**src/rtl/out_sig_pkg.sv**
```systemverilog
// Shared types and helpers for the output-signature collector.
// Holds the FSM state encoding, the default MISR constants and one MISR step.
package out_sig_pkg;

    typedef enum logic [1:0] {
        IDLE  = 2'd0,
        RUN   = 2'd1,
        DRAIN = 2'd2,
        DONE  = 2'd3
    } state_t;

    localparam int SIG_W = 32;
    localparam logic [SIG_W-1:0] DEF_POLY = 32'h04C11DB7;
    localparam logic [SIG_W-1:0] DEF_SEED = 32'hFFFFFFFF;

    // Shift left, feed the MSB back through the polynomial, then mix in the nibble.
    function automatic logic [SIG_W-1:0] misr_step(input logic [SIG_W-1:0] sig,
                                                  input logic [3:0]       nibble,
                                                  input logic [SIG_W-1:0] poly);
        return {sig[SIG_W-2:0], 1'b0} ^ (sig[SIG_W-1] ? poly : '0) ^ {{(SIG_W-4){1'b0}}, nibble};
    endfunction

endpackage

```
**src/rtl/sig_misr.sv**
```systemverilog
// Working MISR signature register with seed load and fold enable.
// Exposes the value it will hold after this edge so a final beat can be latched with it.
module sig_misr
    import out_sig_pkg::*;
#(
    parameter int                   SIG_WIDTH = 32,
    parameter logic [SIG_WIDTH-1:0] POLY      = DEF_POLY,
    parameter logic [SIG_WIDTH-1:0] SEED      = DEF_SEED
) (
    input  logic                 clk,
    input  logic                 rst_n,
    input  logic                 load,
    input  logic                 en,
    input  logic [3:0]           nibble,
    output logic [SIG_WIDTH-1:0] sig_next
);

    logic [SIG_WIDTH-1:0] sig;
    logic [SIG_WIDTH-1:0] step;

    generate
        if (SIG_WIDTH == SIG_W) begin : g_pkg_step
            assign step = misr_step(sig, nibble, POLY);
        end else begin : g_generic_step
            assign step = {sig[SIG_WIDTH-2:0], 1'b0} ^ (sig[SIG_WIDTH-1] ? POLY : '0)
                        ^ SIG_WIDTH'(nibble);
        end
    endgenerate

    always_comb begin
        sig_next = sig;
        if (load) begin
            sig_next = SEED;
        end else if (en) begin
            sig_next = step;
        end
    end

    always_ff @(posedge clk or negedge rst_n) begin
        if (!rst_n) begin
            sig <= '0;
        end else begin
            sig <= sig_next;
        end
    end

endmodule

```
**src/rtl/out_sig_collector.sv**
```systemverilog
// Folds the kernel's nibble output stream into a MISR signature per run, drains
// in-flight beats after ap_done, then latches signature, beat count and count check.
module out_sig_collector
    import out_sig_pkg::*;
#(
    parameter int                   SIG_WIDTH      = 32,
    parameter int                   CNT_WIDTH      = 16,
    parameter logic [SIG_WIDTH-1:0] POLY           = DEF_POLY,
    parameter logic [SIG_WIDTH-1:0] SEED           = DEF_SEED,
    parameter int                   EXPECTED_BEATS = 0,
    parameter int                   DRAIN_CYCLES   = 4
) (
    input  logic                 ap_clk,
    input  logic                 ap_rst_n,
    input  logic                 ap_start,
    input  logic                 ap_done,
    input  logic                 data_valid,
    input  logic [3:0]           data_out,
    output logic [SIG_WIDTH-1:0] sig_out,
    output logic [CNT_WIDTH-1:0] beat_cnt,
    output logic                 sig_valid,
    output logic                 cnt_err,
    output logic                 busy,
    output logic [7:0]           run_cnt
);

    localparam int                   DRAIN_W    = (DRAIN_CYCLES > 1) ? $clog2(DRAIN_CYCLES) : 1;
    localparam logic [DRAIN_W-1:0]   DRAIN_LOAD = DRAIN_W'(DRAIN_CYCLES - 1);
    localparam logic [CNT_WIDTH-1:0] EXP_CNT    = CNT_WIDTH'(EXPECTED_BEATS);
    localparam bit                   CHECK_EN   = (EXPECTED_BEATS != 0);

    state_t               state;
    state_t               state_nxt;
    logic                 start_q;
    logic                 start_edge;
    logic [DRAIN_W-1:0]   drain_cnt;
    logic [CNT_WIDTH-1:0] count;
    logic [CNT_WIDTH-1:0] count_nxt;
    logic                 sat;
    logic                 sat_nxt;
    logic                 load;
    logic                 fold;
    logic                 latch;
    logic [SIG_WIDTH-1:0] sig_nxt;

    assign start_edge = ap_start & ~start_q;

    always_ff @(posedge ap_clk or negedge ap_rst_n) begin
        if (!ap_rst_n) begin
            state   <= IDLE;
            start_q <= 1'b0;
        end else begin
            state   <= state_nxt;
            start_q <= ap_start;
        end
    end

    always_comb begin
        state_nxt = state;
        case (state)
            IDLE, DONE: if (start_edge) state_nxt = RUN;
            RUN:        if (ap_done) state_nxt = DRAIN;
            DRAIN:      if (drain_cnt == '0) state_nxt = DONE;
            default:    state_nxt = IDLE;
        endcase
    end

    always_comb begin
        load  = 1'b0;
        fold  = 1'b0;
        latch = 1'b0;
        case (state)
            IDLE, DONE: load = start_edge;
            RUN:        fold = data_valid;
            DRAIN: begin
                fold  = data_valid;
                latch = (drain_cnt == '0);
            end
            default: ;
        endcase
    end

    always_ff @(posedge ap_clk or negedge ap_rst_n) begin
        if (!ap_rst_n) begin
            drain_cnt <= '0;
        end else if (state == RUN && ap_done) begin
            drain_cnt <= DRAIN_LOAD;
        end else if (state == DRAIN && drain_cnt != '0) begin
            drain_cnt <= drain_cnt - 1'b1;
        end
    end

    // Counter sticks at all-ones; any beat beyond that marks the run as saturated.
    always_comb begin
        count_nxt = count;
        sat_nxt   = sat;
        if (load) begin
            count_nxt = '0;
            sat_nxt   = 1'b0;
        end else if (fold) begin
            if (&count) begin
                sat_nxt = 1'b1;
            end else begin
                count_nxt = count + 1'b1;
            end
        end
    end

    always_ff @(posedge ap_clk or negedge ap_rst_n) begin
        if (!ap_rst_n) begin
            count <= '0;
            sat   <= 1'b0;
        end else begin
            count <= count_nxt;
            sat   <= sat_nxt;
        end
    end

    sig_misr #(
        .SIG_WIDTH (SIG_WIDTH),
        .POLY      (POLY),
        .SEED      (SEED)
    ) u_misr (
        .clk      (ap_clk),
        .rst_n    (ap_rst_n),
        .load     (load),
        .en       (fold),
        .nibble   (data_out),
        .sig_next (sig_nxt)
    );

    // Latch from the next-values so a beat on the last drain cycle is included.
    always_ff @(posedge ap_clk or negedge ap_rst_n) begin
        if (!ap_rst_n) begin
            sig_out   <= '0;
            beat_cnt  <= '0;
            sig_valid <= 1'b0;
            cnt_err   <= 1'b0;
            busy      <= 1'b0;
            run_cnt   <= '0;
        end else begin
            busy <= (state_nxt == RUN) || (state_nxt == DRAIN);
            if (load) begin
                sig_valid <= 1'b0;
            end
            if (latch) begin
                sig_out   <= sig_nxt;
                beat_cnt  <= count_nxt;
                sig_valid <= 1'b1;
                cnt_err   <= (CHECK_EN && (count_nxt != EXP_CNT)) || sat_nxt;
                run_cnt   <= run_cnt + 8'd1;
            end
        end
    end

endmodule

```
**config.mk**
```make
export PLATFORM = asap7
export DESIGN_NAME = out_sig_collector
export DESIGN_NICKNAME = d
export VERILOG_FILES = /design/src/rtl/out_sig_pkg.sv /design/src/rtl/sig_misr.sv /design/src/rtl/out_sig_collector.sv
export SDC_FILE = /design/constraint.sdc
export NUM_CORES = 1
export LEC_CHECK = 0
export ABC_AREA = 1
export BUFFER_PORTS_ARGS = -buffer_cell BUFx4_ASAP7_75t_R
export CAP_MARGIN = 15
export CELL_PAD_IN_SITES_DETAIL_PLACEMENT = 1
export CELL_PAD_IN_SITES_GLOBAL_PLACEMENT = 1
export CORE_MARGIN = 1.2
export CORE_UTILIZATION = 48
export CORNER = TC
export DETAILED_ROUTE_END_ITERATION = 8
export PLACE_DENSITY_LB_ADDON = 0.25
export SETUP_SLACK_MARGIN = 15.0
export SLEW_MARGIN = 30
export SYNTH_ARGS = -nofsm -noshare
export SYNTH_HDL_FRONTEND = slang
export SYNTH_SLANG_ARGS = --single-unit
export TNS_END_PERCENT = 50
```
**constraint.sdc**
```tcl
# times in ps, capacitances in fF
create_clock -name ap_clk -period 330 [get_ports ap_clk]
set_input_delay 33 -clock ap_clk [delete_from_list [all_inputs] [get_ports ap_clk]]
set_output_delay 33 -clock ap_clk [all_outputs]
set_load 0.5 [all_outputs]
```
==> results of run 1 <==
per-stage QoR:
| stage | std cells | total power, W | util (%) | instance area [µm²] | hold WS, ps |
|---|---|---|---|---|---|
| 2_1_floorplan | 687 | 0.00156 | - | 87.6 | 11.8 |
| 3_3_place_gp | 837 | 0.00181 | 57.0 | 96.6 | 46.3 |
| 3_5_place_dp | 837 | 0.00183 | 57.0 | 96.6 | 46.5 |
| 4_1_cts | 876 | 0.00232 | 60.5 | 102 | 3.49 |
| 5_1_grt | 878 | 0.00240 | 60.6 | 103 | 1.86 |
| 6_report | 878 | 0.00231 | 60.6 | 103 | 7.37 |
flip-flops by register name, indices dropped and copies added, names as in the netlist:
| name | flops |
|---|---|
| sat | 1 |
| count | 16 |
| beat_cnt | 16 |
| busy | 1 |
| sig_out | 32 |
| sig_valid | 1 |
| cnt_err | 1 |
| drain_cnt | 2 |
| u_misr.sig | 32 |
| start_q | 1 |
| run_cnt | 8 |
| state | 2 |
cells by family after synthesis:
family / count (synthesis)
other: 1
AOI/OAI and AO/OA: 121
DFF: 113
and+or+nand+nor: 156
xor gates and xnor gates: 34
buffers and inverters: 150
layout make-up:
| type | count | area (µm²) | area share (%) |
|---|---|---|---|
| tie | 113 | 4.94 | 4.81 |
| clock buffer | 26 | 4.93 | 4.80 |
| timing repair buffer | 88 | 8.86 | 8.63 |
| multi-input combinational | 311 | 31.9 | 31.1 |
| clock inverter | 6 | 0.481 | 0.469 |
| tap | 96 | 2.80 | 2.73 |
| inverter | 125 | 5.90 | 5.75 |
| sequential | 113 | 42.8 | 41.7 |
metal layers:
layer	part of all wire (%)	global-route usage, %	vias up
M1	-	-	2037
M2	35	18.0	3081
M4	7.1	2.60	65
M3	55	19.8	249
M6	0	0	0
M7	0	0	-
M5	2.8	2.49	0
layout by cell type, fill, tap and decap left out, drive strengths merged, types with 22 or more instances in the layout:
master and count:
INV 131, BUF 114, DFFASRHQN 113, TIEHI 113, AO21 74, AND2 59, NAND2 29, XOR2 26
AND3 26, AOI21 23, NOR2 22
final timing paths:
kind	endpoint	slack, ps	start	cells past startpoint
worst max-delay path	sig_out[26]	19	state[0]	7
worst min-delay path	count[2]	7	data_valid	4
worst max register to register	sig_out[26]	19	state[0]	7
worst min register to register	u_misr.sig[21]	67	u_misr.sig[20]	2
max in group asynchronous	count[15]	230	ap_rst_n	4
min in group asynchronous	sig_out[7]	15	ap_rst_n	4
Yosys cell counts (all sizes together):
cell type / n
INV: 125
DFFASRHQN: 113
AO21: 74
AND2: 59
NAND2: 29
AND3: 26
XOR2: 26
BUF: 25
AOI21: 23
NOR2: 22
OAI21: 17
XNOR2: 8
NAND3: 6
OR3: 6
OA211: 4
AND4: 3
OR4: 3
NOR3: 2
OA21: 2
AOI22: 1
TIEHI: 1
report_power, final:
| group | internal, W | switching [W] | leakage, nW |
|---|---|---|---|
| clock | 0.000309 | 0.000171 | 7.75 |
| sequential | 0.000646 | 0.0000991 | 19.8 |
| combinational | 0.000592 | 0.000492 | 44.9 |
worst max-delay path: stages, from the launching register on:
cell	delay [ps]
DFFASRHQNx1_ASAP7_75t_R	71
XNOR2x2_ASAP7_75t_R	56
NOR2x1_ASAP7_75t_R	30
BUFx6f_ASAP7_75t_R	40
NAND2x1_ASAP7_75t_R	13
OA211x2_ASAP7_75t_R	39
INVx2_ASAP7_75t_R	10
AO21x1_ASAP7_75t_R	18
timing repair:
action | 4_1_cts | 5_1_grt
hold buffers | 7 | 0
setup buffers | 0 | 2
setup endpoints to repair | 0 | 4
hold endpoints to repair | 45 | 0
==> flow_summary.ini, run 1 <==
[status]
outcome = completed

[synth]
yosysTopAreaCellShare_pct = 51.8
synth_sequential_area_ratio_pct = 51.8
synth_area_leader_cell = DFFASRHQNx1_ASAP7_75t_R
post_synthesis_compound_gate_area_fraction_pct = 14.5
synth-adder-area-share_pct = 0
synth_area_per_cell_um2 = 0.144
synth_comb_area_leader = simple AND/OR/NAND/NOR gates
synth.ff_latch_count = 113
ys_warn_count = 1
synthXorXnorAreaFrac_pct = 6.60
synthDistinctLibCells = 27
synthesis.area_um2 = 82.7
synth.area.top_cells = DFFASRHQNx1_ASAP7_75t_R, AO21x1_ASAP7_75t_R, AND2x2_ASAP7_75t_R
synthSimpleGateAreaFrac_pct = 17.5
synth_cells = 575

[run]
max-cap-violations = 0

[grt]
grt_pass1_wl_um = 2760
grt_pass1_vias = 5555
total_global_routing_track_utilization_pct = 8.83
sum_of_overflow_across_all_layers_after_global_routing = 0
grt_start_max_net_pins = 52

[cts]
cts_max_level = 4
clkTransAtPathRegs_ps = 14
numClockSinks = 113
cts_tree = built
postCtsResizedCells = 0
cts.path.max_buffers = 2
clock_insertion_delay_at_the_later_pin_of_the_skew_report_ps = 83
cts.root.buffer_cell = BUFx4_ASAP7_75t_R
cts_buffer_count = 17

[sta]
fmaxAchievable_ghz = 3.21
setup_clock_skew_after_layout_ps = 5.31
report.final.hold_viol_count = 0
slew_headroom_pct = 36.0
min_cycle_time_layout_ps = 311
timing.final.setup_violations = 0
totalNegativeSetupSlack_ps = 0
post-route-period-util_pct = 94.4
finalWorstSetupSlack_ps = 18.6
maxSlewViolCount = 0
grt_setup_unrepaired = false
worst_pin_slew_ps = 205

[worst_setup_path]
cp_max_fo = 38
cp.required_ps = 392
critical_path.endpoint_type = register
timing.critical_path.from_type = register
timing.setup.critical_path_class = reg2reg
critical_path_arrival_ps = 373

[power_and_ir_drop]
peakVddDrop_v = 0.00502
pwr_dens_nw_per_um2 = 22500
power.static_leakage_nw = 72.5

[final_layout]
layout-drive-gt1-share_pct = 32.0
diodes = 0
final_nets = 778
area.growth.synth_to_final_pct = 24.2
n_fill_cell = 1248

[placement]
pre_cts_ws_ps = 24.7
gp_routability_congestion = 0.550
port-buffer-count = 67
post-dp-hpwl_um = 1140

[route]
post_drt_via_cell_ratio = 6.19
drt_iter0_drc = 179
wl_m2_um = 570
detail_route.drc_violations = 0
routed_wire_length_per_instance_um = 1.88
drtPass1Iterations = 4
dr_wl_m3_um = 915
wl_m4_um = 118
drt-total-wl_um = 1650
vias = 5432
antenna_violating_nets_post_route = 0

[floorplanning]
top_level_ports = 68
initial_utilization_pct = 48.8
floorplan.rows = 48
dieHeight_um = 15.5
die_width_um = 15.5
coreArea_um2 = 169
die_area_um2 = 241

[min_path]
worst_hold_path_type = in2reg
No activity file was read; power rests on OpenSTA's default activity.
==> run 2: changes to the inputs <==
ABC_AREA = 0   (was 1)
==> flow_summary.ini, run 2 <==
[synth]
synthesis.area_um2 = 78.6
synth.area.top_cells = DFFASRHQNx1_ASAP7_75t_R, NAND2x1_ASAP7_75t_R, AO21x1_ASAP7_75t_R
synth_commonest_cells = DFFASRHQNx1_ASAP7_75t_R, INVx1_ASAP7_75t_R, NAND2x1_ASAP7_75t_R, AO21x1_ASAP7_75t_R, AND2x2_ASAP7_75t_R
synth.ff_latch_count = 113
synth-adder-area-share_pct = 0
synth_top_flop_cell = DFFASRHQNx1_ASAP7_75t_R
synthXorXnorAreaFrac_pct = 6.59
synth_comb_area_leader = simple AND/OR/NAND/NOR gates
post_synthesis_compound_gate_area_fraction_pct = 14.6
yosysTopAreaCellShare_pct = 54.5
synth_area_leader_cell = DFFASRHQNx1_ASAP7_75t_R
yosys.cell_count.top_type = DFFASRHQNx1_ASAP7_75t_R
synth_sequential_area_ratio_pct = 54.5
ys_warn_count = 1
async_reset_ff_share_pct = 100
synth_area_per_cell_um2 = 0.155
synth_cells = 508
synthSimpleGateAreaFrac_pct = 17.6
synthDistinctLibCells = 33

[cts]
cts_buffer_count = 17
cts.root.buffer_cell = BUFx4_ASAP7_75t_R
clkTransAtPathRegs_ps = 14
numClockSinks = 113
cts_setup_buffers = 0
clock_insertion_delay_at_the_later_pin_of_the_skew_report_ps = 85
cts_max_level = 4
cts_tree = built
cts.path.max_buffers = 2

[sta]
grt_setup_unrepaired = true
post-route-period-util_pct = 93.6
report.final.hold_viol_count = 0
timing.final.setup_violations = 0
min_cycle_time_layout_ps = 309
fmaxAchievable_ghz = 3.24
setup_clock_skew_after_layout_ps = 7.22
worst_pin_slew_ps = 178
maxSlewViolCount = 0
totalNegativeSetupSlack_ps = 0
slew_headroom_pct = 44.5

[status]
outcome = completed

[floorplanning]
top_level_ports = 68
die_width_um = 15.2
floorplan.rows = 46
die_area_um2 = 231
dieHeight_um = 15.2
initial_utilization_pct = 49.7
coreArea_um2 = 158

[grt]
grt_busiest_layer = M2
grt_start_max_net_pins = 83
grt_use_m2_pct = 20.8
grt_pass1_vias = 5080
grtUsagem4_pct = 2.96
total_global_routing_track_utilization_pct = 8.93
m3_usage_pct = 17.4
sum_of_overflow_across_all_layers_after_global_routing = 0
grt_pass1_wl_um = 2620

[route]
dr_wl_m3_um = 792
vias = 5311
antenna_violating_nets_post_route = 0
drtPass1Iterations = 3
post_drt_via_cell_ratio = 6.55
drt_iter0_drc = 108
routed_wire_length_per_instance_um = 1.97
drt-total-wl_um = 1600
wl_m2_um = 626
detail_route.drc_violations = 0
wl_m4_um = 138

[worst_setup_path]
timing.critical_path.from_type = register
regToRegStartpoint = state[0]
critPathTopFamily = simple AND/OR/NAND/NOR gates
r2r_end = sig_out[25]
path_cells = XOR2x2 -> OR2x2 -> BUFx3 -> NAND2x1 -> OA21x2
critical_path.endpoint_type = register
timing.critical_path.slowest_stage_cell = DFFASRHQNx1_ASAP7_75t_R
reg2reg_setup_slack_ps = 21
cp_max_fo = 26
cp.required_ps = 393
length_in_cells_of_the_worst_reg_to_reg_path = 5
timing.setup.critical_path_class = reg2reg
count_of_buffer_and_inverter_cells_on_the_critical_path = 1
critical_path_arrival_ps = 371
slowest_delay_ps = 73

[min_path]
worst_hold_path_type = in2reg
hold_path_startpoint = data_out[0]
hold_path_depth = 4
worstHoldEndpoint = u_misr.sig[0]

[placement]
post-dp-hpwl_um = 1090
port-buffer-count = 67
gp_routability_congestion = 0.565
placed_cell_area_um2 = 92.7

[final_layout]
most-common-layout-cells = DFFASRHQNx1_ASAP7_75t_R, TIEHIx1_ASAP7_75t_R, INVx1_ASAP7_75t_R
layout-drive-gt1-share_pct = 32.0
diodes = 0
n_fill_cell = 1119
fin_area_um2 = 99.0
largestRegisters = sig_out (32), u_misr.sig (32)
final_nets = 715
area.growth.synth_to_final_pct = 26.0

[run]
max-cap-violations = 0

[power_and_ir_drop]
peakVddDrop_v = 0.00514
pwr_dens_nw_per_um2 = 20900
power.static_leakage_nw = 75.2
[run 2: cell count changes in the layout (fill, tap and decap cells not counted), sizes merged, moves of 8 or more]
cell   previous run  this run
AOI22             1        11
OAI21            17         8
AOI21            23         6
INV             131        78
OA21              2        29
OR3               6        14
XOR2             26        11
AO21             74        52
AND2             59        32
NOR2             22         5
XNOR2             8        21
NAND2            29        51
[run 2: worst max-delay path by stage]
stage | start | to | slack (ps) | depth (start not counted)
finish | state[0] | sig_out[25] | 21 | 5
detailed placement | state[0] | run_cnt[3] | 23 | 7
global route | state[0] | sig_out[25] | 14 | 5
global placement | state[0] | run_cnt[3] | 27 | 7
floorplan | count[4] | beat_cnt[10] | 29 | 6
CTS | state[0] | run_cnt[3] | 17 | 7
[run 2: cell families (layout without fill, tap and decap cells)]
logic type	after synthesis	count (layout)
AND/OR/NAND/NOR	151	151
flip-flops	113	113
AO/OA/AOI/OAI	111	111
buffers and inverters	100	199
XOR/XNOR	32	32
other	1	113
[run 2: where the power goes]
group / internal [W] / switching [W] / total, W
Clock: 0.000329 / 0.000171 / 0.000500
Sequential: 0.000598 / 0.000107 / 0.000704
Combinational: 0.000469 / 0.000393 / 0.000862
Total: 0.00140 / 0.000670 / 0.00207
[run 2: stage by stage]
step | instances | power [W] | hold slack [ps] | utilization (%) | setup WS [ps]
3_5_place_dp | 770 | 0.00157 | 46.8 | 58.6 | 23.2
4_1_cts | 810 | 0.00208 | 7.14 | 62.5 | 17.5
6_report | 811 | 0.00207 | 9.15 | 62.6 | 21.3
3_3_place_gp | 770 | 0.00155 | 46.8 | 58.6 | 27.4
5_1_grt | 811 | 0.00214 | 4.36 | 62.6 | 14.0
2_1_floorplan | 620 | 0.00133 | 11.8 | - | 28.9
[run 2: worst reg2reg max path: stages, from the launching register on]
cell	delay [ps]
DFFASRHQNx1_ASAP7_75t_R	73
XOR2x2_ASAP7_75t_R	50
OR2x2_ASAP7_75t_R	39
BUFx3_ASAP7_75t_R	45
NAND2x1_ASAP7_75t_R	52
OA21x2_ASAP7_75t_R	29
[run 2: metal layers]
| metal | vias to the layer above | share of wire (%) |
|---|---|---|
| M7 | - | 0 |
| M6 | 0 | 0 |
| M5 | 0 | 2.6 |
| M4 | 47 | 8.6 |
| M3 | 310 | 50 |
| M2 | 3033 | 39 |
| M1 | 1921 | - |
[run 2: repair_timing]
item,4_1_cts,5_1_grt
hold buffers,8,1
resized for setup,0,2
endpoints found under the setup margin,0,3
hold endpoints to repair,34,1
[run 2: cell type report]
type | count | area (µm²) | area share (%)
clock inverter | 4 | 0.365 | 0.368
timing repair buffer | 93 | 9.27 | 9.36
clock buffer | 28 | 5.26 | 5.31
tie | 113 | 4.94 | 4.99
multi-input combinational | 294 | 30.4 | 30.7
tap | 92 | 2.68 | 2.71
inverter | 74 | 3.25 | 3.28
sequential | 113 | 42.8 | 43.3
==> run 3: changes to the inputs <==
BUFFER_PORTS_ARGS = default   (was -buffer_cell BUFx4_ASAP7_75t_R)
CORE_UTILIZATION = 52   (was 48)
DONT_BUFFER_PORTS = 1   (was default)
==> flow_summary.ini, run 3 (same netlist as run 2, synthesis figures left out) <==
[grt]
grt_pass1_wl_um = 2520
total_global_routing_track_utilization_pct = 9.26
grt_pass1_vias = 4943
sum_of_overflow_across_all_layers_after_global_routing = 0
grt_start_max_net_pins = 114

[worst_setup_path]
timing.setup.critical_path_class = reg2reg
critPathTopFamily = flip-flops
slowest_delay_ps = 67
critical_path.endpoint_type = register
timing.critical_path.slowest_stage_cell = DFFASRHQNx1_ASAP7_75t_R
critical_path.most_common_cell = NAND2x1_ASAP7_75t_R
count_of_buffer_and_inverter_cells_on_the_critical_path = 2
cp.required_ps = 392
timing.critical_path.from_type = register
critical_path_arrival_ps = 374
path_cells = BUFx3 -> XOR2x2 -> NAND2x1 -> BUFx6f -> AO21x1 -> NAND2x1 -> OA21x2
cp_max_fo = 21

[power_and_ir_drop]
pwr_dens_nw_per_um2 = 20700
internal-power_w = 0.00130
p_sw_w = 0.000646
peakVddDrop_v = 0.00549
sw_ratio_pct = 33.2
p_comb_share_pct = 38.8
seq_power_share_pct = 36.2
power.static_leakage_nw = 67.4
power.share.clock_pct = 25.0

[sta]
totalNegativeSetupSlack_ps = 0
post-route-period-util_pct = 94.5
min_cycle_time_layout_ps = 312
fmaxAchievable_ghz = 3.21
grt_setup_unrepaired = true
report.final.hold_viol_count = 0
maxSlewViolCount = 0
setup_clock_skew_after_layout_ps = 4.79
timing.final.setup_violations = 0
worst_pin_slew_ps = 215
slew_headroom_pct = 32.7

[placement]
gp_routability_congestion = 0.543
dpl.cell_count = 700
port-buffer-count = 0
post-dp-hpwl_um = 1050

[route]
routed_wire_length_per_instance_um = 2.06
post_drt_via_cell_ratio = 6.63
wl_m2_um = 576
highest_layer = M5
drt-total-wl_um = 1570
dr_wl_m3_um = 776
antenna_violating_nets_post_route = 0
drt_iter0_drc = 106
drtPass1Iterations = 4
vias = 5058
wl_m4_um = 171
detail_route.drc_violations = 0

[cts]
cts.root.buffer_cell = BUFx4_ASAP7_75t_R
cts_max_level = 4
clock_insertion_delay_at_the_later_pin_of_the_skew_report_ps = 82
cts.path.max_buffers = 2
cts_buffer_count = 17
cts_tree = built
clkTransAtPathRegs_ps = 13
numClockSinks = 113

[floorplanning]
dieHeight_um = 14.7
die_width_um = 14.7
floorplan.rows = 44
initial_utilization_pct = 54.2
top_level_ports = 68
coreArea_um2 = 145
die_area_um2 = 216

[final_layout]
layout-drive-gt1-share_pct = 27.7
layoutNonFillerInstCount = 763
area.growth.synth_to_final_pct = 19.5
largestRegisters = sig_out (32), u_misr.sig (32)
diodes = 0
most-common-layout-cells = DFFASRHQNx1_ASAP7_75t_R, TIEHIx1_ASAP7_75t_R, INVx1_ASAP7_75t_R
final_nets = 672

[status]
outcome = completed

[run]
max-cap-violations = 0

[min_path]
worst_hold_path_type = in2async
==> run 3: layout make-up <==
| type | count | area, µm² |
|---|---|---|
| well taps | 88 | 2.57 |
| tie cells | 113 | 4.94 |
| clock buffers | 30 | 5.38 |
| inverters | 74 | 3.25 |
| repair buffers | 50 | 4.46 |
| fillers | 1036 | 51.0 |
| flip-flops and latches | 113 | 42.8 |
| clock inverters | 1 | 0.0729 |
| multi-input cells | 294 | 30.4 |
==> run 3: final timing paths <==
kind                                  to  cells after the start  slack, ps         start
max reg2reg                  sig_out[14]                      7         18      state[1]
min in group ap_clk        u_misr.sig[0]                      4          3   data_out[0]
max                          sig_out[14]                      7         18      state[1]
min                          sig_out[29]                      3          2      ap_rst_n
min reg2reg                 beat_cnt[10]                      1         58  beat_cnt[10]
max in group asynchronous   drain_cnt[0]                      3        249      ap_rst_n
==> run 3: worst reg2reg max path, delay by kind of cell (launching register included) <==
family,cells,stage delay [ps]
AO/OA/AOI/OAI,2,66
XOR/XNOR,1,51
buffers and inverters,2,64
flip-flops,1,67
AND/OR/NAND/NOR,2,44
==> run 3: power by group through the flow <==
stage	clock (W)	sequential [W]	combinational [W]
3_5_place_dp	0	0.000710	0.000719
6_report	0.000487	0.000703	0.000754
4_1_cts	0.000491	0.000703	0.000753
3_3_place_gp	0	0.000705	0.000709
2_1_floorplan	0	0.000694	0.000638
5_1_grt	0.000504	0.000713	0.000796
==> run 3: repair_timing <==
| item | 4_1_cts | 5_1_grt |
|---|---|---|
| hold buffers | 27 | 1 |
| pin swaps | 1 | 1 |
| setup buffers | 1 | 3 |
| setup endpoints to repair | 9 | 29 |
| endpoints found under the hold margin | 148 | 1 |
| cloned | 0 | 0 |
==> run 3: metrics by stage <==
stage	setup WS [ps]	instance area [µm²]	power, W	util, %	hold slack [ps]
final	18.2	94.0	0.00194	64.8	1.75
after global routing	12.3	94.0	0.00201	64.8	0.467
after CTS	14.7	93.5	0.00195	64.5	0.0957
after detailed placement	11.4	85.8	0.00143	59.2	14.2
after global placement	19.4	85.8	0.00141	59.2	15.2
after floorplan	28.9	83.5	0.00133	-	11.8
==> run 3: metal layers <==
| metal | track usage [%] | vias to the layer above |
|---|---|---|
| M1 | - | 1834 |
| M2 | 20.6 | 2882 |
| M3 | 18.5 | 303 |
| M4 | 3.52 | 39 |
| M5 | 2.82 | 0 |
| M6 | 0 | 0 |
| M7 | 0 | - |
